<file path="config.mk">
export PLATFORM = asap7
export DESIGN_NAME = arb_resp_router
export DESIGN_NICKNAME = d
export VERILOG_FILES = /design/src/rtl/arb_resp_router.sv
export SDC_FILE = /design/constraint.sdc
export NUM_CORES = 1
export LEC_CHECK = 0
export ABC_CLOCK_PERIOD_IN_PS = 329
export BUFFER_PORTS_ARGS = -buffer_cell BUFx2_ASAP7_75t_R
export CAP_MARGIN = 20
export CORE_ASPECT_RATIO = 1.5
export CORE_MARGIN = 1
export CORE_UTILIZATION = 44
export CORNER = TC
export CTS_BUF_LIST = BUFx8_ASAP7_75t_R
export DETAILED_ROUTE_END_ITERATION = 10
export PLACE_DENSITY_LB_ADDON = 0.08
export SETUP_SLACK_MARGIN = 30.0
export SKIP_LAST_GASP = 1
export SYNTH_ARGS = -nofsm -noshare
export SYNTH_HDL_FRONTEND = slang
export SYNTH_SLANG_ARGS = --single-unit
</file>
<file path="constraint.sdc">
# times in ps, capacitances in fF
create_clock -name clock -period 329 [get_ports clock]
set_clock_uncertainty 10 [all_clocks]
set_input_delay 49.35 -clock clock [delete_from_list [all_inputs] [get_ports clock]]
set_output_delay 49.35 -clock clock [all_outputs]
set_load 2 [all_outputs]
</file>
<file path="src/rtl/arb_resp_router.sv">
// arb_resp_router: return path for the request arbiter.
// Each granted request pushes the arbiter's chosen index into a tag FIFO.
// In-order downstream responses are then steered back to the requester at the FIFO head.
// The response path is purely combinational and holds no payload storage.
module arb_resp_router #(
  parameter int NUM_PORTS = 2,
  parameter int DEPTH     = 4,
  parameter int DATA_W    = 32,
  localparam int CW = (NUM_PORTS > 1) ? $clog2(NUM_PORTS) : 1,
  localparam int PW = (DEPTH > 1) ? $clog2(DEPTH) : 1,
  localparam int OW = $clog2(DEPTH + 1)
) (
  input  logic                 clock,
  input  logic                 reset_n,
  input  logic                 io_req_fire,
  input  logic [CW-1:0]        io_req_chosen,
  output logic                 io_req_stall,
  input  logic                 io_resp_in_valid,
  output logic                 io_resp_in_ready,
  input  logic [DATA_W-1:0]    io_resp_in_bits,
  output logic [NUM_PORTS-1:0] io_resp_out_valid,
  input  logic [NUM_PORTS-1:0] io_resp_out_ready,
  output logic [DATA_W-1:0]    io_resp_out_bits,
  output logic [OW-1:0]        io_outstanding,
  output logic                 io_err_overflow,
  output logic                 io_err_orphan
);

  logic [CW-1:0]        fifo_q [DEPTH];
  logic [PW-1:0]        wr_ptr_q, wr_ptr_d;
  logic [PW-1:0]        rd_ptr_q, rd_ptr_d;
  logic [OW-1:0]        count_q, count_d;
  logic                 ovf_q, ovf_d;
  logic                 orph_q, orph_d;

  logic [CW-1:0]        head;
  logic                 sel;
  logic [NUM_PORTS-1:0] match;
  logic                 push;
  logic                 pop;

  // Decode the head tag against each requester; an out-of-range tag matches nothing and stalls.
  always_comb begin
    head = fifo_q[rd_ptr_q];
    sel  = (count_q != '0);
    match = '0;
    for (int i = 0; i < NUM_PORTS; i++) begin
      match[i] = (head == CW'(i));
    end
  end

  // Response steering: valid depends only on downstream valid and the head tag, never on ready.
  always_comb begin
    io_resp_out_valid = (io_resp_in_valid && sel) ? match : '0;
    io_resp_out_bits  = io_resp_in_bits;
    io_resp_in_ready  = sel && |(match & io_resp_out_ready);
  end

  // Push/pop decisions and next-state for pointers, count and sticky error flags.
  always_comb begin
    pop      = io_resp_in_valid && io_resp_in_ready;
    push     = io_req_fire && ((count_q < OW'(DEPTH)) || pop);
    wr_ptr_d = push ? wr_ptr_q + PW'(1) : wr_ptr_q;
    rd_ptr_d = pop  ? rd_ptr_q + PW'(1) : rd_ptr_q;
    case ({push, pop})
      2'b10:   count_d = count_q + OW'(1);
      2'b01:   count_d = count_q - OW'(1);
      default: count_d = count_q;
    endcase
    ovf_d  = ovf_q  || (io_req_fire && !push);
    orph_d = orph_q || (io_resp_in_valid && !sel);
  end

  // Stall reflects the registered count, so a same-cycle pop does not release it.
  always_comb begin
    io_req_stall    = (count_q == OW'(DEPTH));
    io_outstanding  = count_q;
    io_err_overflow = ovf_q;
    io_err_orphan   = orph_q;
  end

  // Control state: pointers, occupancy and error flags, cleared by async reset.
  always_ff @(posedge clock or negedge reset_n) begin
    if (!reset_n) begin
      wr_ptr_q <= '0;
      rd_ptr_q <= '0;
      count_q  <= '0;
      ovf_q    <= 1'b0;
      orph_q   <= 1'b0;
    end else begin
      wr_ptr_q <= wr_ptr_d;
      rd_ptr_q <= rd_ptr_d;
      count_q  <= count_d;
      ovf_q    <= ovf_d;
      orph_q   <= orph_d;
    end
  end

  // Tag storage: contents are only meaningful below count, so no reset is needed.
  always_ff @(posedge clock) begin
    if (push) begin
      fifo_q[wr_ptr_q] <= io_req_chosen;
    end
  end

endmodule

</file>
; Word-level counts from Yosys, hierarchy flattened
; Memories as Yosys holds them, arrays and structs flattened.
; Cells that the tools add are included.
[word_totals]
ff_bits = 9
word_cells = 34
mem_count = 1
ram_bits = 4
[classes]
n_mux = 4
eq_ne = 3
bitwise = 2
n_addsub = 4
reduce_logical = 14
magnitude_cmp = 1
[memory_table]
columns = memory, words, word_bits, rd, rd_clocked_by_memory_dff, write_ports, line
row1 = fifo_q, 4, 1, 1, 0, 1, 29  ; logic [CW-1:0] fifo_q [DEPTH];
[ops]
columns = operator, count
row1 = 1-bit logical AND, 6
row2 = 3-bit one-hot mux with 2 select lines, 1
row3 = 2-bit by 1-bit adder with 2-bit output (second input constant), 2
row4 = 3-bit by 1-bit adder with 3-bit output (second input constant), 1
row5 = 3-bit == test (second input constant), 1
row6 = 1-bit logical OR, 3
row7 = 3-bit < comparator (second input constant), 1
row8 = 3-bit nonzero test, 1
row9 = 3-bit by 1-bit subtractor with 3-bit output (second input constant), 1
row10 = 2-bit AND, 1
row11 = 2-bit by 1-bit == test with 1-bit output (second input constant), 1
row12 = 2-bit == test (second input constant), 1
row13 = 1-bit zero test, 2
row14 = 1-bit two-way mux, 2
row15 = 2-bit two-way mux, 1
row16 = 2-bit nonzero test, 1
row17 = 2-bit OR reduction, 1
row18 = 1-bit NOT, 1

; Logic depth before layout (Yosys ltp)
; Gate-level depths: netlist of run 1.
; An unclocked memory read counts as a cell.
[depth]
word_depth = 11
depth_mapped = 7
depth_no_buf = 6

; Worst setup path before layout of run 1
; OpenSTA, ideal clock, no wires.
[synth_path]
path_kind = reg2reg
start = register rd_ptr_q[0]
end = register wr_ptr_q[1]
synth_period_minus_slack_ps = 278.4
path_slack_ps = 50.6
stages_incl_launch_ff = 7
n_path_buf = 0
arrival_time_ps = 244.7
path_cell_list = DFFASRHQNx1 > INVx2 > AO211x2 > AND3x2 > OA211x2 > OA21x2 > XNOR2x1
[synth_via]
elab_chain_cells = 8
[synth_rtl]
columns = item, line
row1 = start: declaration, 31  ; logic [PW-1:0] rd_ptr_q, rd_ptr_d;
row2 = start signal: assignment, 92  ; rd_ptr_q <= rd_ptr_d;
row3 = memory read 4 x 1 bit *, n/a
row4 = 1-bit NOT, 48  ; match[i] = (head == CW'(i));
row5 = 2-bit AND *, 56  ; io_resp_in_ready = sel && |(match & io_resp_out_ready);
row6 = 2-bit OR reduction *, 56
row7 = 1-bit logical AND *, 56
row8 = 1-bit logical AND *, 61  ; pop = io_resp_in_valid && io_resp_in_ready;
row9 = 1-bit logical OR *, 62  ; push = io_req_fire && ((count_q < OW'(DEPTH)) || pop);
row10 = 1-bit logical AND *, 62
row11 = end signal: assignment, 91  ; wr_ptr_q <= wr_ptr_d;
row12 = end: declaration, 30  ; logic [PW-1:0] wr_ptr_q, wr_ptr_d;
; Mark *: on every way between the ends. The rest lies on a longest branch, timed or not.
; A chain may end at the register's enable or synchronous reset.

; Worst setup path in the final report of run 1
[layout_path]
start = register rd_ptr_q[0]
end = output port io_resp_in_ready
[layout_via]
elab_chain_cells = 5
[layout_rtl]
columns = item, line
row1 = memory read 4 x 1 bit *, n/a
row2 = 1-bit NOT, 48
row3 = 2-bit AND *, 56
row4 = 2-bit OR reduction *, 56
row5 = 1-bit logical AND *, 56
row6 = end: declaration, 19  ; output logic io_resp_in_ready,
; Marks and branches as above.

==> reports/summary.md, run 1 <==
### Placement
* GPL Wtd Cong: 0.499
* number of I/O port buffers: 15
* placed wire-length estimate: 190 µm
* number of cells after detailed placement: 164
* dpl ws: 38.2 ps

### STA
* relative slew slack: 0.746
* final worst path period need: 314 ps
* Final Cycle Share: 0.955
* worst-margin pin slew: 81.2 ps
* RSZ-0062 raised after global routing: true
* Final setup violation count: 0
* pins over their slew limit: 0
* sum of negative setup slack: 0 ps
* top achievable clock speed: 3180 MHz
* worst-case setup margin in the final layout: 14.6 ps
* number of endpoints with negative hold slack in the final report: 0

### Synthesis
* total of warnings raised by yosys: 1
* cell taking the most area after synthesis: DFFASRHQNx1_ASAP7_75t_R
* post-synthesis average cell area: 0.117 µm²
* share of async-settable or async-resettable flops after synthesis: 0.692
* top_reg_cell synth: DFFASRHQNx1_ASAP7_75t_R
* area share of the leading cell type in the synthesized netlist: 0.233
* largest cells by area after synthesis: DFFASRHQNx1_ASAP7_75t_R, BUFx2_ASAP7_75t_R, DFFHQNx1_ASAP7_75t_R
* Post-Syn Instances: 125
* number of distinct library cells after synthesis: 28
* FF+latch count, synth: 13
* Post-Synthesis Cell Area: 14.6 µm²
* share of synthesized area occupied by flip-flops and latches: 0.313

### Worst setup path
* Worst EP required: 270 ps
* Critical Path Slowest Stage Cell: DFFASRHQNx1_ASAP7_75t_R
* crit-path cells: AND2x2 -> AO211x2 -> AND3x4 -> NOR2x2 -> NOR2x1 -> BUFx3
* Critical Path Sink Type: output pin
* type of the worst setup path: register to output pin
* sort of element at the start of the critical path: register
* critical path arrival: 255 ps
* top fanout value on the critical path: 5
* stage delay of the slowest cell on the critical path: 72 ps

### Global routing
* global-route usage over all layers: 0.0503
* wire length of the first global-routing pass: 373 µm
* largest net degree at the start of global routing: 10
* via count of the first global-routing pass: 848
* total congestion overflow after global routing: 0

### Power and ir drop
* combinational share of power: 0.557
* Sw Share: 0.373
* clock power share: 0.139
* Final Power: 342 µW
* switching power total: 127 µW
* worst vdd rail ir drop: 5.10 mV
* share of power burned in registers: 0.304
* cell internal power dissipation: 214 µW
* pwr/cell area: 21,300 mW/mm²
* leakage power total: 11.1 nW

### Clock network
* largest buffer count on any clock path: 2
* clock tree from TritonCTS: done
* Clock transition at path regs: 12 ps
* clock insertion delay at the later pin of the skew report: 43 ps
* Num Clock Sinks: 13
* root buffer cell: BUFx8_ASAP7_75t_R
* # H-tree levels: 1
* total clock buffers created by CTS: 3

### Routing
* length of the first detailed-routing pass in iterations: 2
* via count normalized by instance count: 5.11
* drc violations: 0
* routed length per instance: 1.34 µm
* Antenna Nets Post-Route: 0
* routed wire length: 231 µm
* vias: 879
* First DRT Iteration DRCs: 18

### Die
* DIE WIDTH: 6.71 µm
* I/O pin count: 80
* Die H: 9.06 µm
* effective utilization at floorplan: 0.467
* placeable core area: 31.3 µm²
* overall die area: 60.8 µm²
* number of standard-cell rows in the floorplan: 25

### Run
* max-cap viol count: 0

### Finish
* Final Util: 0.512
* diode count: 0
* Nets: 162
* commonest non-fill, non-tap cells in the layout: INVx1_ASAP7_75t_R, BUFx2_ASAP7_75t_R, OA211x2_ASAP7_75t_R, DFFASRHQNx1_ASAP7_75t_R, TIEHIx1_ASAP7_75t_R
* most common cell after layout, fill and taps aside: INVx1_ASAP7_75t_R
* layout-stage area growth over the synthesis result: 9.67%
* proportion of layout cells with a drive suffix above 1: 0.459
* Non-Filler Instances: 172

### Outcome
* run status: finished clean

### Min path
* Hold Path Class: input port to async pin

[power by group through the flow]
stage | combinational [mW] | sequential, mW | clock, mW
after floorplan | 0.167 | 0.0985 | 0
after global placement | 0.175 | 0.107 | 0
after detailed placement | 0.176 | 0.108 | 0
after CTS | 0.192 | 0.104 | 0.0480
after global routing | 0.200 | 0.106 | 0.0501
final | 0.190 | 0.104 | 0.0476
[metal layers]
metal  vias up  global-route usage  routed length, µm
M1         348                   -                  -
M2         433              0.0926                 75
M3          33              0.0976                109
M4          33              0.0151                 19
M5          32              0.0270                 18
M6           0              0.0243                  9
M7           -                   0                  0
[Yosys cell counts (3+ instances only)]
| cell type | n |
|---|---|
| AND2x2_ASAP7_75t_R | 7 |
| AND3x1_ASAP7_75t_R | 3 |
| AO21x2_ASAP7_75t_R | 3 |
| BUFx2_ASAP7_75t_R | 34 |
| DFFASRHQNx1_ASAP7_75t_R | 9 |
| DFFHQNx1_ASAP7_75t_R | 4 |
| INVx1_ASAP7_75t_R | 17 |
| NAND2x1_ASAP7_75t_R | 3 |
| NOR2x1_ASAP7_75t_R | 6 |
| OA211x2_ASAP7_75t_R | 9 |
| OAI21x1_ASAP7_75t_R | 3 |
| OR3x1_ASAP7_75t_R | 4 |
| XNOR2x1_ASAP7_75t_R | 3 |
[registers in the layout, indices dropped and copies added (netlist names)]
register,flops
fifo_q,4
io_outstanding,3
rd_ptr_q,2
wr_ptr_q,2
io_err_orphan,1
io_err_overflow,1
[cells by family after synthesis]
logic type      synth area share
compound gates             0.222
xor+xnor                  0.0578
buf+inv                    0.246
flops                      0.313
other cells              0.00299
simple gates               0.158
[final timing paths]
kind / from / end / slack (ps) / depth (start not counted)
max: rd_ptr_q[0]$_DFFE_PN0P_ / io_resp_in_ready / 15 / 6
min reg2reg: io_err_overflow$_DFF_PN0_ / io_err_overflow$_DFF_PN0_ / 45 / 1
min: reset_n / rd_ptr_q[0]$_DFFE_PN0P_ / 11 / 2
min in group clock: io_req_chosen / fifo_q[1]$_DFFE_PP_ / 22 / 2
max in group asynchronous: reset_n / io_outstanding[0]$_DFFE_PN0P_ / 287 / 2
max reg2reg: rd_ptr_q[0]$_DFFE_PN0P_ / wr_ptr_q[1]$_DFFE_PN0P_ / 30 / 7
[timing repair]
item | CTS | global route
hold buffers | 1 | 0
resized for setup | 3 | 0
setup buffers | 3 | 0
pin swaps | 4 | 1
endpoints found under the setup margin | 2 | 3
hold endpoints to repair | 9 | 0
[per-stage QoR]
step | hold WS, ps | cell area [µm²]
after floorplan | 18.2 | 15.0
after global placement | 41.9 | 15.0
after detailed placement | 41.9 | 15.0
after CTS | 11.9 | 16.0
after global routing | 11.0 | 16.0
final | 10.8 | 16.0
[worst max-delay path, delay by kind of cell (launching register included)]
family,cells,cell delay [ps]
buffers and inverters,1,22
AO/OA/AOI/OAI,1,27
flip-flops,1,72
AND/OR/NAND/NOR,4,90
[cell type report]
type | instances | area (µm²)
Tap cell | 50 | 1.46
Fill cell | 199 | 15.3
Timing Repair Buffer | 21 | 1.62
Clock buffer | 3 | 0.525
Clock inverter | 1 | 0.0437
Inverter | 19 | 0.860
Tie cell | 9 | 0.394
Multi-Input combinational cell | 56 | 6.56
Sequential cell | 13 | 4.58
(Power assumes the default switching activity.)
==> run 2: changes to the inputs <==
==> constraint.sdc (replaced) <==
# times in ps, capacitances in fF
create_clock -name clock -period 329 [get_ports clock]
set_clock_uncertainty 10 [all_clocks]
set_input_delay 0 -clock clock [delete_from_list [all_inputs] [get_ports clock]]
set_output_delay 0 -clock clock [all_outputs]
set_load 2 [all_outputs]
==> reports/summary.md, run 2 (same netlist as run 1, synthesis figures left out) <==
### Die
* DIE WIDTH: 6.71 µm, unchanged
* Die H: 9.06 µm, unchanged
* number of standard-cell rows in the floorplan: 25, unchanged
* placeable core area: 31.3 µm², unchanged
* I/O pin count: 80, unchanged
* effective utilization at floorplan: 0.467, unchanged
* overall die area: 60.8 µm², unchanged

### Worst setup path
* Critical Path Sink Type: register, was output pin
* Critical Path Slowest Stage Cell: DFFASRHQNx1_ASAP7_75t_R, unchanged
* critical path arrival: 303 ps, was 255 ps
* setup slack of the worst register-to-register path: 38 ps, was 30 ps
* Reg-to-Reg End: wr_ptr_q[1]$_DFFE_PN0P_, unchanged
* type of the worst setup path: register to register, was register to output pin
* reg-to-reg critical path startpoint: rd_ptr_q[0]$_DFFE_PN0P_, unchanged
* sort of element at the start of the critical path: register, unchanged
* crit-path cells: INVx2 -> AO211x2 -> AND3x2 -> OA211x2 -> OA21x2 -> XNOR2x1, was AND2x2 -> AO211x2 -> AND3x4 -> NOR2x2 -> NOR2x1 -> BUFx3
* Worst EP required: 341 ps, was 270 ps
* top fanout value on the critical path: 5, unchanged
* number of cells traversed by the worst register-to-register path: 6, was 7
* stage delay of the slowest cell on the critical path: 73 ps, was 72 ps

### Clock network
* clock insertion delay at the later pin of the skew report: 43 ps, about the same
* Num Clock Sinks: 13, unchanged
* root buffer cell: BUFx8_ASAP7_75t_R, unchanged
* largest buffer count on any clock path: 2, unchanged
* # H-tree levels: 1, unchanged
* total clock buffers created by CTS: 3, unchanged
* Clock transition at path regs: 12 ps, about the same
* CTS resizes: 0, was 3
* clock tree from TritonCTS: done, unchanged

### Routing
* routed length per instance: 1.63 µm, was 1.34 µm
* routed wire length: 341 µm, was 231 µm
* DR WL M3: 165 µm, was 109 µm
* Antenna Nets Post-Route: 0, unchanged
* vias: 1,154, was 879
* wl on M2: 86 µm, was 75 µm
* M4 WL post-DR: 34 µm, was 19 µm
* First DRT Iteration DRCs: 35, was 18
* length of the first detailed-routing pass in iterations: 3, was 2
* drc violations: 0, unchanged
* via count normalized by instance count: 5.52, was 5.11

### Power and ir drop
* worst vdd rail ir drop: 5.50 mV, was 5.10 mV
* combinational share of power: 0.548, was 0.557
* switching power total: 131 µW, was 127 µW
* leakage power total: 13.4 nW, was 11.1 nW
* share of power burned in registers: 0.312, was 0.304
* pwr/cell area: 18,500 mW/mm², was 21,300 mW/mm²
* clock power share: 0.140, was 0.139
* cell internal power dissipation: 211 µW, was 214 µW
* Sw Share: 0.383, was 0.373

### STA
* Worst Hold Margin: 5.23 ps, was 10.8 ps
* number of endpoints with negative hold slack in the final report: 0, unchanged
* worst-margin pin slew: 82.2 ps, was 81.2 ps
* pins over their slew limit: 0, unchanged
* sum of negative setup slack: 0 ps, unchanged
* relative slew slack: 0.743, was 0.746
* final worst path period need: 291 ps, was 314 ps
* RSZ-0062 raised after global routing: false, was true
* Final setup violation count: 0, unchanged
* top achievable clock speed: 3440 MHz, was 3180 MHz
* Final Cycle Share: 0.884, was 0.955

### Finish
* proportion of layout cells with a drive suffix above 1: 0.579, was 0.459
* Largest Register: fifo_q, unchanged
* Non-Filler Instances: 209, was 172
* diode count: 0, unchanged
* most common cell after layout, fill and taps aside: BUFx2_ASAP7_75t_R, was INVx1_ASAP7_75t_R
* commonest non-fill, non-tap cells in the layout: BUFx2_ASAP7_75t_R, INVx1_ASAP7_75t_R, OA211x2_ASAP7_75t_R, DFFASRHQNx1_ASAP7_75t_R, TIEHIx1_ASAP7_75t_R, was INVx1_ASAP7_75t_R, BUFx2_ASAP7_75t_R, OA211x2_ASAP7_75t_R, DFFASRHQNx1_ASAP7_75t_R, TIEHIx1_ASAP7_75t_R
* flip-flop count of the largest register after layout: 4, unchanged
* Final Util: 0.591, was 0.512
* Nets: 199, was 162
* layout-stage area growth over the synthesis result: 26.6%, was 9.67%

### Run
* max-cap viol count: 0, unchanged

### Placement
* placed wire-length estimate: 191 µm, was 190 µm
* GPL Wtd Cong: 0.498, was 0.499
* number of I/O port buffers: 15, unchanged
* number of cells after detailed placement: 164, unchanged

### Global routing
* total congestion overflow after global routing: 0, unchanged
* largest net degree at the start of global routing: 10, unchanged
* wire length of the first global-routing pass: 499 µm, was 373 µm
* via count of the first global-routing pass: 1,163, was 848
* global-route usage over all layers: 0.0666, was 0.0503

### Min path
* Hold Startpoint: io_req_fire
* hold depth: 4
* end point of the worst hold path: io_err_overflow$_DFF_PN0_
* Hold Path Class: input port to register, was input port to async pin

### Outcome
* run status: finished clean, unchanged

## run 2: how the worst max path moves through the flow
stage	cells after the start	end	slack [ps]	start
global placement	6	wr_ptr_q[1]$_DFFE_PN0P_	42	rd_ptr_q[0]$_DFFE_PN0P_
global route	6	wr_ptr_q[1]$_DFFE_PN0P_	31	rd_ptr_q[0]$_DFFE_PN0P_
detailed placement	6	wr_ptr_q[1]$_DFFE_PN0P_	40	rd_ptr_q[0]$_DFFE_PN0P_
CTS	6	wr_ptr_q[1]$_DFFE_PN0P_	39	rd_ptr_q[0]$_DFFE_PN0P_
floorplan	6	wr_ptr_q[1]$_DFFE_PN0P_	51	rd_ptr_q[0]$_DFFE_PN0P_
finish	6	wr_ptr_q[1]$_DFFE_PN0P_	38	rd_ptr_q[0]$_DFFE_PN0P_
## run 2: final cells by class
cell class / count / area [µm²]
Inverter: 19 / 0.860
Timing Repair Buffer: 58 / 4.26
Tap cell: 50 / 1.46
Clock inverter: 1 / 0.0437
Tie cell: 9 / 0.394
Multi-Input combinational cell: 56 / 6.40
Clock buffer: 3 / 0.525
Sequential cell: 13 / 4.58
Fill cell: 199 / 12.8
## run 2: power groups by stage
stage          combinational (mW)  sequential (mW)  clock, mW
6_report                    0.187            0.107     0.0478
5_1_grt                     0.197            0.108     0.0507
4_1_cts                     0.189            0.107     0.0486
3_5_place_dp                0.176            0.108          0
3_3_place_gp                0.175            0.107          0
2_1_floorplan               0.167           0.0985          0
## run 2: per-stage QoR
step | power [mW] | instance area (µm²) | worst slack (ps)
final | 0.342 | 18.5 | 38.0
after global routing | 0.356 | 18.5 | 31.5
after CTS | 0.344 | 18.5 | 39.3
after detailed placement | 0.284 | 15.0 | 39.7
after global placement | 0.283 | 15.0 | 41.7
after floorplan | 0.266 | 15.0 | 50.6
## run 2: repair_timing
action,CTS,global route
setup buffers,0,0
endpoints found under the hold margin,47,0
endpoints found under the setup margin,0,0
hold buffers,41,0
## run 2: metal layers
layer,global-route usage,vias up,share of wire
M4,0.0287,64,0.10
M3,0.134,94,0.48
M6,0,0,0
M1,-,423,-
M7,0,-,0
M5,0.0648,0,0.16
M2,0.101,573,0.25
## run 2: worst max-delay path: cells and delay by family, from the launching register on
family / cells / cell delay, ps
buffers and inverters: 1 / 21
flip-flops: 1 / 73
XOR/XNOR: 1 / 23
AND/OR/NAND/NOR: 1 / 36
AO/OA/AOI/OAI: 3 / 105
